## src/rtl/udp_tx_arbiter.sv

```systemverilog
// rtl/udp_tx_arbiter.sv - round-robin scheduler sharing one UDP transmit engine between N_REQ requesters
module udp_tx_arbiter #(
  parameter int          N_REQ          = 4,
  parameter logic [15:0] MAX_LEN        = 16'd1472,
  parameter int          IFG_CYCLES     = 12,
  parameter logic [19:0] TIMEOUT_CYCLES = 20'd100000
) (
  input  logic                 rgmii_clk,
  input  logic                 rstn,
  input  logic [N_REQ-1:0]     req,
  input  logic [16*N_REQ-1:0]  req_len,
  input  logic [8*N_REQ-1:0]   req_data,
  input  logic [N_REQ-1:0]     req_data_valid,
  output logic [N_REQ-1:0]     gnt,
  output logic [N_REQ-1:0]     req_done,
  output logic [N_REQ-1:0]     req_err,
  input  logic                 udp_tx_ready,
  output logic                 udp_tx_start,
  output logic [15:0]          udp_tx_length,
  output logic [7:0]           udp_tx_data,
  output logic                 udp_tx_data_valid,
  input  logic                 udp_tx_done,
  output logic                 busy,
  output logic                 timeout_err
);

  localparam logic [2:0]  S_IDLE  = 3'd0;
  localparam logic [2:0]  S_ARB   = 3'd1;
  localparam logic [2:0]  S_START = 3'd2;
  localparam logic [2:0]  S_BUSY  = 3'd3;
  localparam logic [2:0]  S_GAP   = 3'd4;
  localparam logic [19:0] IFG_LAST = 20'(IFG_CYCLES - 1);
  localparam logic [19:0] TMO_LAST = TIMEOUT_CYCLES - 20'd1;

  logic [2:0]       state_q, state_d;
  logic [2:0]       rr_ptr_q, rr_ptr_d;
  logic [2:0]       idx_q, idx_d;
  logic [N_REQ-1:0] gnt_q, gnt_d;
  logic [N_REQ-1:0] done_q, done_d;
  logic [N_REQ-1:0] err_q, err_d;
  logic             tmo_q, tmo_d;
  logic [15:0]      len_q, len_d;
  logic [19:0]      timer_q, timer_d;

  // Requester buses padded to 8 lanes so a 3-bit index never selects out of range.
  logic [7:0]  req_pad;
  logic [7:0]  vld_pad;
  logic [15:0] len_arr [8];
  logic [7:0]  dat_arr [8];

  for (genvar g = 0; g < 8; g++) begin : g_pad
    if (g < N_REQ) begin : g_on
      assign req_pad[g] = req[g];
      assign vld_pad[g] = req_data_valid[g];
      assign len_arr[g] = req_len[16*g +: 16];
      assign dat_arr[g] = req_data[8*g +: 8];
    end else begin : g_off
      assign req_pad[g] = 1'b0;
      assign vld_pad[g] = 1'b0;
      assign len_arr[g] = 16'd0;
      assign dat_arr[g] = 8'd0;
    end
  end

  logic [2:0]  win_idx;
  logic        win_found;
  logic [3:0]  cand;
  logic [7:0]  win_oh;
  logic [7:0]  idx_oh;
  logic [15:0] win_len;

  always_comb begin
    win_idx   = 3'd0;
    win_found = 1'b0;
    cand      = 4'd0;
    for (int k = 0; k < N_REQ; k++) begin
      cand = {1'b0, rr_ptr_q} + 4'(k);
      if (cand >= 4'(N_REQ)) cand = cand - 4'(N_REQ);
      if (!win_found && req_pad[cand[2:0]]) begin
        win_found = 1'b1;
        win_idx   = cand[2:0];
      end
    end
  end

  assign win_oh  = 8'd1 << win_idx;
  assign idx_oh  = 8'd1 << idx_q;
  assign win_len = len_arr[win_idx];

  function automatic logic [2:0] ptr_after(input logic [2:0] i);
    return (i == 3'(N_REQ - 1)) ? 3'd0 : i + 3'd1;
  endfunction

  always_comb begin
    state_d  = state_q;
    rr_ptr_d = rr_ptr_q;
    idx_d    = idx_q;
    gnt_d    = gnt_q;
    done_d   = '0;
    err_d    = '0;
    tmo_d    = 1'b0;
    len_d    = len_q;
    timer_d  = timer_q;
    case (state_q)
      S_IDLE: if (udp_tx_ready && (|req)) state_d = S_ARB;
      S_ARB: begin
        timer_d = 20'd0;
        if (!win_found) begin
          state_d = S_IDLE;
        end else begin
          idx_d = win_idx;
          if (win_len == 16'd0 || win_len > MAX_LEN) begin
            err_d    = win_oh[N_REQ-1:0];
            rr_ptr_d = ptr_after(win_idx);
            state_d  = S_IDLE;
          end else begin
            gnt_d   = win_oh[N_REQ-1:0];
            len_d   = win_len;
            state_d = S_START;
          end
        end
      end
      S_START: begin
        timer_d = timer_q + 20'd1;
        state_d = S_BUSY;
      end
      S_BUSY: begin
        timer_d = timer_q + 20'd1;
        // A done arriving on the timeout cycle counts as a normal completion.
        if (udp_tx_done || timer_q == TMO_LAST) begin
          done_d   = idx_oh[N_REQ-1:0];
          tmo_d    = !udp_tx_done;
          gnt_d    = '0;
          len_d    = 16'd0;
          rr_ptr_d = ptr_after(idx_q);
          timer_d  = 20'd0;
          state_d  = S_GAP;
        end
      end
      S_GAP: begin
        if (timer_q == IFG_LAST) begin
          timer_d = 20'd0;
          state_d = S_IDLE;
        end else begin
          timer_d = timer_q + 20'd1;
        end
      end
      default: state_d = S_IDLE;
    endcase
  end

  always_ff @(posedge rgmii_clk or negedge rstn) begin
    if (!rstn) begin
      state_q  <= S_IDLE;
      rr_ptr_q <= 3'd0;
      idx_q    <= 3'd0;
      gnt_q    <= '0;
      done_q   <= '0;
      err_q    <= '0;
      tmo_q    <= 1'b0;
      len_q    <= 16'd0;
      timer_q  <= 20'd0;
    end else begin
      state_q  <= state_d;
      rr_ptr_q <= rr_ptr_d;
      idx_q    <= idx_d;
      gnt_q    <= gnt_d;
      done_q   <= done_d;
      err_q    <= err_d;
      tmo_q    <= tmo_d;
      len_q    <= len_d;
      timer_q  <= timer_d;
    end
  end

  assign gnt               = gnt_q;
  assign req_done          = done_q;
  assign req_err           = err_q;
  assign timeout_err       = tmo_q;
  assign udp_tx_length     = len_q;
  assign busy              = (state_q != S_IDLE);
  assign udp_tx_start      = (state_q == S_START);
  assign udp_tx_data       = (|gnt_q) ? dat_arr[idx_q] : 8'd0;
  assign udp_tx_data_valid = (|gnt_q) ? vld_pad[idx_q] : 1'b0;

endmodule

```

## config.mk

```make
export PLATFORM = asap7
export DESIGN_NAME = udp_tx_arbiter
export DESIGN_NICKNAME = d
export VERILOG_FILES = /design/src/rtl/udp_tx_arbiter.sv
export SDC_FILE = /design/constraint.sdc
export NUM_CORES = 1
export LEC_CHECK = 0
export ABC_AREA = 1
export BUFFER_PORTS_ARGS = -buffer_cell BUFx2_ASAP7_75t_R
export CORE_AREA = 1 1 15.1 15.3
export CORNER = TC
export CTS_BUF_LIST = BUFx4_ASAP7_75t_R BUFx8_ASAP7_75t_R BUFx16f_ASAP7_75t_R
export DETAILED_ROUTE_END_ITERATION = 10
export DIE_AREA = 0 0 16.1 16.3
export SYNTH_ARGS = -nofsm -noshare
export SYNTH_HDL_FRONTEND = slang
export SYNTH_SLANG_ARGS = --single-unit
```

## constraint.sdc

```tcl
# times in ps, capacitances in fF
create_clock -name rgmii_clk -period 1240 [get_ports rgmii_clk]
set_input_delay 248 -clock rgmii_clk [delete_from_list [all_inputs] [get_ports rgmii_clk]]
set_output_delay 248 -clock rgmii_clk [all_outputs]
set_load 10 [all_outputs]
```

=== After elaboration in Yosys (flattened, before gate mapping) ===
Index checks and enable logic that the tools add are counted.
W data, S select, Z words.

* Word-level logic and storage cells: 130
* Output and inout port bits: 40
* Bits of input ports: 108
* Register bits: 58

* Shift-type cells: 2
* $add $sub $neg: 10
* Bitwise logic cells: 2
* Equality and inequality tests: 14
* Reduce and logical (&&, ||, !) cells: 21
* Muxes and demuxes: 60
* $lt $le $gt $ge: 12

{| class="wikitable"
|+ Operator list
! operator !! number
|-
| $mux W16 || 5
|-
| $pmux W20 S4 || 1
|-
| $bmux W16 S3 || 1
|-
| $mux W3 || 16
|-
| $mux W20 || 2
|-
| $mux W4 || 8
|-
| $pmux W16 S2 || 1
|-
| $bmux W8 S3 || 1
|-
| $mux W8 || 3
|-
| $add A20 B1 Y20 const B || 1
|-
| $eq A20 B17 Y1 const B || 1
|-
| $eq A20 B4 Y1 const B || 1
|-
| $lt A3 B4 Y1 const B || 5
|-
| $gt A16 B11 Y1 const B || 1
|-
| $logic_not A16 Y1 || 1
|-
| $bmux W1 S3 || 5
|-
| $pmux W3 S5 || 1
|-
| $eq A3 B2 Y1 const B || 4
|-
| $ge A4 B3 Y1 const B || 3
|-
| $mux W1 || 12
|-
| $ne A2 B2 Y1 const B || 6
|-
| $sub A3 B3 Y3 const B || 4
|-
| $add A3 B2 Y4 const B || 2
|-
| $ge A4 B4 Y1 const B || 2
|-
| other kinds (21) || 34
|}

=== Logic depth before layout (Yosys ltp) ===
Gate-level depths: netlist (run 1).

* Depth in word-level cells: 23
* Mapped depth: 23
* Gate-level depth less buffers: 19

=== Worst setup path after synthesis (run 1) ===
OpenSTA, ideal clock, no wires.

* Path kind: in2reg
* From: input port req[3]
* To: register gnt_q[0], in the netlist gnt[0]
* Setup time: 23.3 ps
* Path slack: 544.9 ps
* Path buffers: 3
* Data required time: 1216.7 ps
* Cell stages on the path: 22
* Data arrival time: 671.9 ps
* Cell sequence: INVx1 NOR2x1 OA21x2 NOR2x1 INVx1 NOR2x1 NAND3x1 NAND2x2 INVx4 BUFx4f OAI21x1 NAND2x1 NOR2x1 NAND3x1 INVx1 NOR2x1 OAI21x1 BUFx6f INVx5 BUFx12f OAI21x1 NAND2x2

* Longest elaborated chain between the ends: 20
* Elaborated cells between the ends (all ways): 36
* Those cells by class: order compare: 1; eq/ne: 2; shift: 1; mux: 22; bitwise: 1; reduce/logical: 9

{| class="wikitable"
|+ RTL lines
! element !! line !! source
|-
| from (decl) || 10 || <nowiki>input logic [N_REQ-1:0] req,</nowiki>
|-
| $bmux W1 S3 || 79 || <nowiki>if (!win_found && req_pad[cand[2:0]]) begin</nowiki>
|-
| $mux W1 (not written as such) || 79 ||
|-
| $mux W1 || 79 ||
|-
| $logic_not A1 Y1 || 79 ||
|-
| $logic_and A1 B1 Y1 || 79 ||
|-
| $mux W1 || 79 ||
|-
| $logic_not A1 Y1 || 79 ||
|-
| $logic_and A1 B1 Y1 || 79 ||
|-
| (+3 left out) || - ||
|-
| $mux W3 || 79 ||
|-
| $not A3 Y4 (not written as such) || 88 || <nowiki>assign win_len = len_arr[win_idx];</nowiki>
|-
| $bmux W16 S3 || 88 ||
|-
| $mux W16 (not written as such) (2 in a row) || 88 ||
|-
| $gt A16 B11 Y1 / $logic_not A16 Y1 (equally long branches) || 112 || <nowiki>if (win_len == 16'd0 || win_len > MAX_LEN) begin</nowiki>
|-
| $logic_or A1 B1 Y1 || 112 ||
|-
| $ne A2 B2 Y1 (no source line) || - ||
|-
| $reduce_and A4 Y1 (no source line) || - ||
|-
| to (signal assigned) || 167 || <nowiki>gnt_q <= gnt_d;</nowiki>
|-
| to (decl) || 38 || <nowiki>logic [N_REQ-1:0] gnt_q, gnt_d;</nowiki>
|}

Several ways; a longest one is shown, not always the timed one. The select of a mux whose other input is x is not followed.
A chain may end at the register's enable or synchronous reset.

=== Final worst setup path (run 1) ===
Same ends and word-level chain as after synthesis.

==> key figures, run 1 <==
Clocking
  • H-tree Lvls: 3
  • Clk sinks: 57
  • Root buffer cell: BUFx4
  • # resized after CTS: 0
  • TritonCTS clock tree: built
  • Cts bufs inserted: 9
  • Worst-path clk slew: between 20 and 25 ps
  • # Post-CTS Setup Buffers: 0
  • Max Root-Sink Buffers: 2
  • Worst skew pair latency: between 60 and 70 ps
  • Hold-fix buffers at CTS: 0

Drt
  • DRC violations left: 0
  • WL M4: 147 um
  • Total number of vias: approximately 5700
  • M2 WL: a little over 700 um
  • Initial DRC Count: 123
  • DRT antenna net count: 0
  • Drt wl/cell: 1.72 um
  • M3 wire length: 698 um
  • Drt pass-1 iters: 3
  • Wirelength, routed: 1600 um
  • Via density per instance: between 6 and 7
  • Top routing layer in use: M5

Global route
  • Vias in the first global route: 5322
  • GRT Util Overall: 0.0757
  • Largest net degree at the start of global routing: just under 60
  • Overflow after GRT: 0
  • First-pass GRT wire length: 2630 um

Finish
  • Layout cell share with drive strength beyond 1: 0.276
  • Net count, final: 932
  • Fill cell count: 1093
  • Non-Filler Instances: 933
  • Area Overhead vs Synth: 20.2%
  • Antenna diodes: 0

Pwr
  • Final Total Pwr: 103 uW
  • Leakage: 70.1 nW
  • PwrDens: ~1100 mW/mm2
  • VDD IR max: 0.000402 V

STA
  • Tmin final: roughly 840 ps
  • PnR worst setup slack: about 400 ps
  • Peak Freq: 1190 MHz
  • Setup violators final: 0
  • Slew @ Worst Pin: 265 ps
  • Worst Skew: 5.05 ps
  • Final hold slack: 58.9 ps
  • Final Hold Vio Count: 0
  • RSZ-0062 raised after global routing: no
  • Max-slew violations: 0
  • Period utilisation layout: 0.678
  • Slew Limit Headroom: 0.170
  • TNS Setup: 0 ps

Die
  • Top-Level Pins: approximately 150
  • Starting Density: 0.382
  • Die H: 16.3 um
  • Area of the core: 197 um2
  • Die area: 262 um2
  • Die width: 16.1 um
  • # rows: 52

Critical path
  • CP required: 1292 ps
  • Worst setup SP type: input pin
  • R2R setup slack: roughly 420 ps
  • CP Max Fanout: 24
  • Element type at the critical path end: flop
  • CP arrival: between 800 and 900 ps
  • Setup CP Type: input pin to flop

Run
  • Max-Cap Viols: 0

Placed design
  • Detail Placement HPWL: 1320 um
  • Port bufs: roughly 150
  • Setup Slack @ Placement: 344 ps
  • RD Place Congestion: 0.546
  • Placed insts: ~920

Synthesis
  • Sequential area share after synthesis: 0.287
  • Synthesized area per cell: 0.119 um2
  • Yosys warnings: 1
  • Flops & latches, synth: 57
  • Synthesized cell area: 75.4 um2
  • Synth Instances: about 640
  • Synth cell types: 30

Worst hold path
  • Hold/Removal Path Class: flop to flop

Run status
  • Status: completed
placed cells by master, fill, tap and decap left out, drive strengths merged:
cell	synthesis	routed
DFFASRHQN	57	57
AOI21	80	80
NAND3	22	22
NOR3	1	1
OAI21	66	66
INV	132	138
BUF	26	158
AO21	17	17
XOR2	4	4
AND3	23	23
AO22	3	3
AOI22	18	18
NOR2	53	53
TIEHI	1	57
OR4	1	1
OA21	7	7
NAND2	74	74
OR3	6	6
AND4	10	10
AND2	34	34
per-layer routing:
layer	track usage	vias up
M1	-	2356
M2	0.191	3019
M3	0.137	270
M4	0.0240	48
M5	0.0192	0
M6	0	0
M7	0	-
cells in the mapped netlist:
cell	instances	area [um2]
DFFASRHQNx1	57	21.6
INVx1	125	5.47
NAND2x2	11	1.60
AND3x1	23	2.01
BUFx12f	1	0.262
INVx3	2	0.146
BUFx6f	6	0.875
TIEHIx1	1	0.0437
XOR2x2	4	0.642
AOI21x1	80	9.33
INVx4	1	0.0875
AO22x1	3	0.394
BUFx3	6	0.525
AND4x1	10	1.02
INVx5	1	0.102
OR3x1	6	0.525
BUFx4f	1	0.117
OA21x2	7	0.714
NOR2x1	51	4.46
NAND2x1	63	5.51
NOR2x2	2	0.292
INVx2	3	0.175
AND2x2	34	2.97
NOR3x1	1	0.160
NAND3x1	22	3.53
AO21x1	17	1.49
AOI22x1	18	2.62
BUFx2	12	0.875
OAI21x1	66	7.70
OR4x1	1	0.102
logic make-up after synthesis:
family	count (synthesis)	share of synthesized area
AOI/OAI and AO/OA	191	0.295
and+or+nand+nor	224	0.294
xor gates and xnor gates	4	0.00851
buffers and inverters	158	0.115
other	1	0.000580
DFF	57	0.287
sequential cells by signal (all words and copies together) (netlist names):
name           cells
gnt                4
idx_q              2
req_done           4
req_err            4
rr_ptr_q           3
state_q            3
timeout_err        1
timer_q           20
udp_tx_length     16
stage by stage:
step                cell area, um2  utilization
floorplan                     77.8            -
global placement              89.0        0.451
detailed placement            89.0        0.451
CTS                           90.6        0.460
global route                  90.6        0.460
finish                        90.6        0.460
worst max-delay path: stages:
cell	delay [ps]
BUFx2	22
INVx1	13
NOR2x1	14
OA21x2	32
NOR2x1	29
INVx1	24
NOR2x1	31
NAND3x1	20
NAND2x2	73
INVx4	59
OAI21x1	20
NAND2x1	20
AND2x2	28
NAND3x1	15
NOR2x1	24
OAI21x1	109
INVx5	52
OAI21x1	30
NAND2x2	12
layout make-up:
class | instances | area [um2] | area share
repair buffers | 148 | 10.8 | 0.119
flip-flops and latches | 57 | 21.6 | 0.238
tie cells | 57 | 2.49 | 0.0275
clock inverters | 6 | 0.510 | 0.00563
inverters | 132 | 5.98 | 0.0660
clock buffers | 10 | 1.09 | 0.0121
well taps | 104 | 3.03 | 0.0335
multi-input cells | 419 | 45.1 | 0.498
power breakdown:
part	switching (mW)	total, mW	internal, mW
clock network	0.0219	0.0399	0.0180
logic	0.0177	0.0294	0.0116
registers	0	0.0334	0.0334
total	0.0397	0.103	0.0629
final timing paths:
check,startpoint,to,cells after the start
max in group asynchronous,rstn,udp_tx_length[7]$_DFFE_PN0P_,1
worst max register to register,rr_ptr_q[0]$_DFFE_PN0P_,gnt[0]$_DFFE_PN0P_,18
worst max-delay path,req[3],gnt[0]$_DFFE_PN0P_,19
worst min-delay path,udp_tx_length[11]$_DFFE_PN0P_,udp_tx_length[11]$_DFFE_PN0P_,1
worst min register to register,udp_tx_length[11]$_DFFE_PN0P_,udp_tx_length[11]$_DFFE_PN0P_,1
min in group asynchronous,rstn,timer_q[4]$_DFFE_PN0P_,1
(Power assumes the default switching activity.)
==> inputs of run 2 (changes only) <==
==> constraint.sdc (replaced) <==
# times in ps, capacitances in fF
create_clock -name rgmii_clk -period 770 [get_ports rgmii_clk]
set_input_delay 154 -clock rgmii_clk [delete_from_list [all_inputs] [get_ports rgmii_clk]]
set_output_delay 154 -clock rgmii_clk [all_outputs]
set_load 10 [all_outputs]
==> key figures, run 2 (synthesis results as in run 1) <==
Run status
  • Status: completed

Clocking
  • # resized after CTS: 0 (unchanged)
  • Clk sinks: 57 (unchanged)
  • Cts bufs inserted: 9 (unchanged)
  • Hold-fix buffers at CTS: 0 (unchanged)
  • # Post-CTS Setup Buffers: 0 (unchanged)
  • Root buffer cell: BUFx4
  • Max Root-Sink Buffers: 2 (unchanged)
  • TritonCTS clock tree: built
  • Worst skew pair latency: 62 ps (about the same)
  • Worst-path clk slew: 21 ps (about the same)
  • H-tree Lvls: 3 (unchanged)

STA
  • RSZ-0062 raised after global routing: no
  • Tmin final: 689 ps
  • TNS Setup: 0 ps (unchanged)
  • Final Hold Vio Count: 0 (unchanged)
  • Max-slew violations: 0 (unchanged)
  • Setup violators final: 0 (unchanged)
  • Period utilisation layout: 0.895
  • Slew Limit Headroom: 0.0906 (-0.0798)
  • Slew @ Worst Pin: 291 ps (+25.5 ps)
  • Worst Skew: 4.79 ps (-0.259 ps)
  • Peak Freq: about 1500 MHz

Die
  • Area of the core: 197 um2 (unchanged)
  • Top-Level Pins: 148 (unchanged)
  • Die area: 262 um2 (unchanged)
  • Die H: 16.3 um (unchanged)
  • Die width: 16.1 um (unchanged)
  • # rows: 52 (unchanged)
  • Starting Density: 0.382 (unchanged)

Drt
  • Total number of vias: 5778 (+1.5%)
  • DRT antenna net count: 0 (unchanged)
  • Drt pass-1 iters: 3 (unchanged)
  • DRC violations left: 0 (unchanged)
  • Wirelength, routed: 1630 um (+1.5%)
  • Initial DRC Count: 76 (-38%)
  • Via density per instance: 6.14 (+0.63%)
  • Drt wl/cell: 1.73 um (+0.64%)

Critical path
  • CP arrival: 731 ps (-162 ps)
  • Largest stage delay on the critical path: 116 ps (+7 ps)
  • Cell Chain, Critical Path: INVx3 > NAND2x1 > AOI21x1 > NOR2x1 > OAI21x1 > NOR2x1 > NAND3x1 > NAND2x2 > INVx4 > OAI21x1 > NAND2x1 > AND2x2 > NAND3x1 > NOR2x1 > OAI21x1 > BUFx3 > NAND3x1 > NAND2x2
  • CP required: 812 ps (-480 ps)
  • CP Max Fanout: 16 (-33%)
  • Setup CP Type: flop to flop
  • Element type at the critical path end: flop
  • Crit-path slowest cell: DFFASRHQNx1
  • Worst setup SP type: flop

Pwr
  • VDD IR max: 0.000594 V (+48%)
  • PwrDens: 1790 mW/mm2 (+58%)
  • Final Total Pwr: 163 uW (+59%)
  • Leakage: 71.5 nW (+1.9%)

Placed design
  • Detail Placement HPWL: 1330 um (+0.55%)
  • Port bufs: 147 (unchanged)
  • RD Place Congestion: 0.546 (about the same)

Finish
  • Most frequent cells in the layout: BUFx2, INVx1, AOI21x1
  • Biggest register: timer_q
  • Most common cell after layout, fill and taps aside: BUFx2
  • Number of flip-flops in the largest register: 20 (unchanged)
  • Layout cell share with drive strength beyond 1: 0.283 (+0.00692)
  • Multi-input gate area: 45.1 um2 (unchanged)
  • Antenna diodes: 0 (unchanged)
  • Area Overhead vs Synth: 21.1%
  • Sequential cell area: 21.6 um2 (unchanged)
  • Net count, final: 940 (+0.86%)
  • Fill cell count: 1089 (-0.37%)

Global route
  • First-pass GRT wire length: 2700 um (+2.6%)
  • Overflow after GRT: 0 (unchanged)
  • Largest net degree at the start of global routing: 58 (unchanged)
  • Vias in the first global route: 5494 (+3.2%)
  • GRT Util Overall: 0.0779 (+0.00220)

Worst hold path
  • Hold/Removal Path Class: flop to flop

Run
  • Max-Cap Viols: 0 (unchanged)
==> run 2: changes by cell type in the layout (fill, tap and decap cells not counted), sizes merged <==
cell / delta
BUF: +9
INV: -1
==> run 2: where the power goes <==
part | switching [mW] | leakage [nW] | internal, mW
clock | 0.0337 | 1.72 | 0.0281
sequential | 0 | 8.95 | 0.0538
combinational | 0.0289 | 60.8 | 0.0188
==> run 2: layer usage <==
layer,wire (um),track usage,up-vias
M7,0,0,-
M6,0,0,0
M5,46,0.0192,0
M4,162,0.0268,52
M3,717,0.140,279
M2,699,0.196,3075
M1,-,-,2372
==> run 2: worst paths after layout <==
check	from	endpoint	slack, ps	depth (start not counted)
min in group asynchronous	rstn	timer_q[5]$_DFFE_PN0P_	125	1
worst min-delay path	udp_tx_length[15]$_DFFE_PN0P_	udp_tx_length[15]$_DFFE_PN0P_	59	1
worst max register to register	rr_ptr_q[0]$_DFFE_PN0P_	gnt[1]$_DFFE_PN0P_	81	18
max in group asynchronous	rstn	udp_tx_length[1]$_DFFE_PN0P_	567	1
worst min register to register	udp_tx_length[15]$_DFFE_PN0P_	udp_tx_length[15]$_DFFE_PN0P_	59	1
worst max-delay path	rr_ptr_q[0]$_DFFE_PN0P_	gnt[1]$_DFFE_PN0P_	81	18
==> run 2: layout make-up <==
class                      instances  share of cell area
inverter                         132              0.0655
sequential                        57               0.237
clock buffer                      11              0.0123
tap                              104              0.0332
timing repair buffer             156               0.127
tie                               57              0.0273
clock inverter                     5             0.00415
multi-input combinational        419               0.494
==> run 2: per-stage QoR <==
step	hold WS (ps)	utilization	instances	cell area, um2	setup WS, ps
floorplan	57.1	-	691	77.8	169
global placement	59.7	0.455	925	89.8	60.0
detailed placement	59.9	0.455	925	89.8	53.2
CTS	59.8	0.463	941	91.3	74.6
global route	62.5	0.463	941	91.3	43.2
finish	59.1	0.463	941	91.3	80.9
==> run 2: worst max-delay path, delay by kind of cell, from the launching register on <==
kind	cells	cell delay, ps
and+or+nand+nor	11	291
buffers and inverters	3	135
DFF	1	116
AOI/OAI and AO/OA	4	114
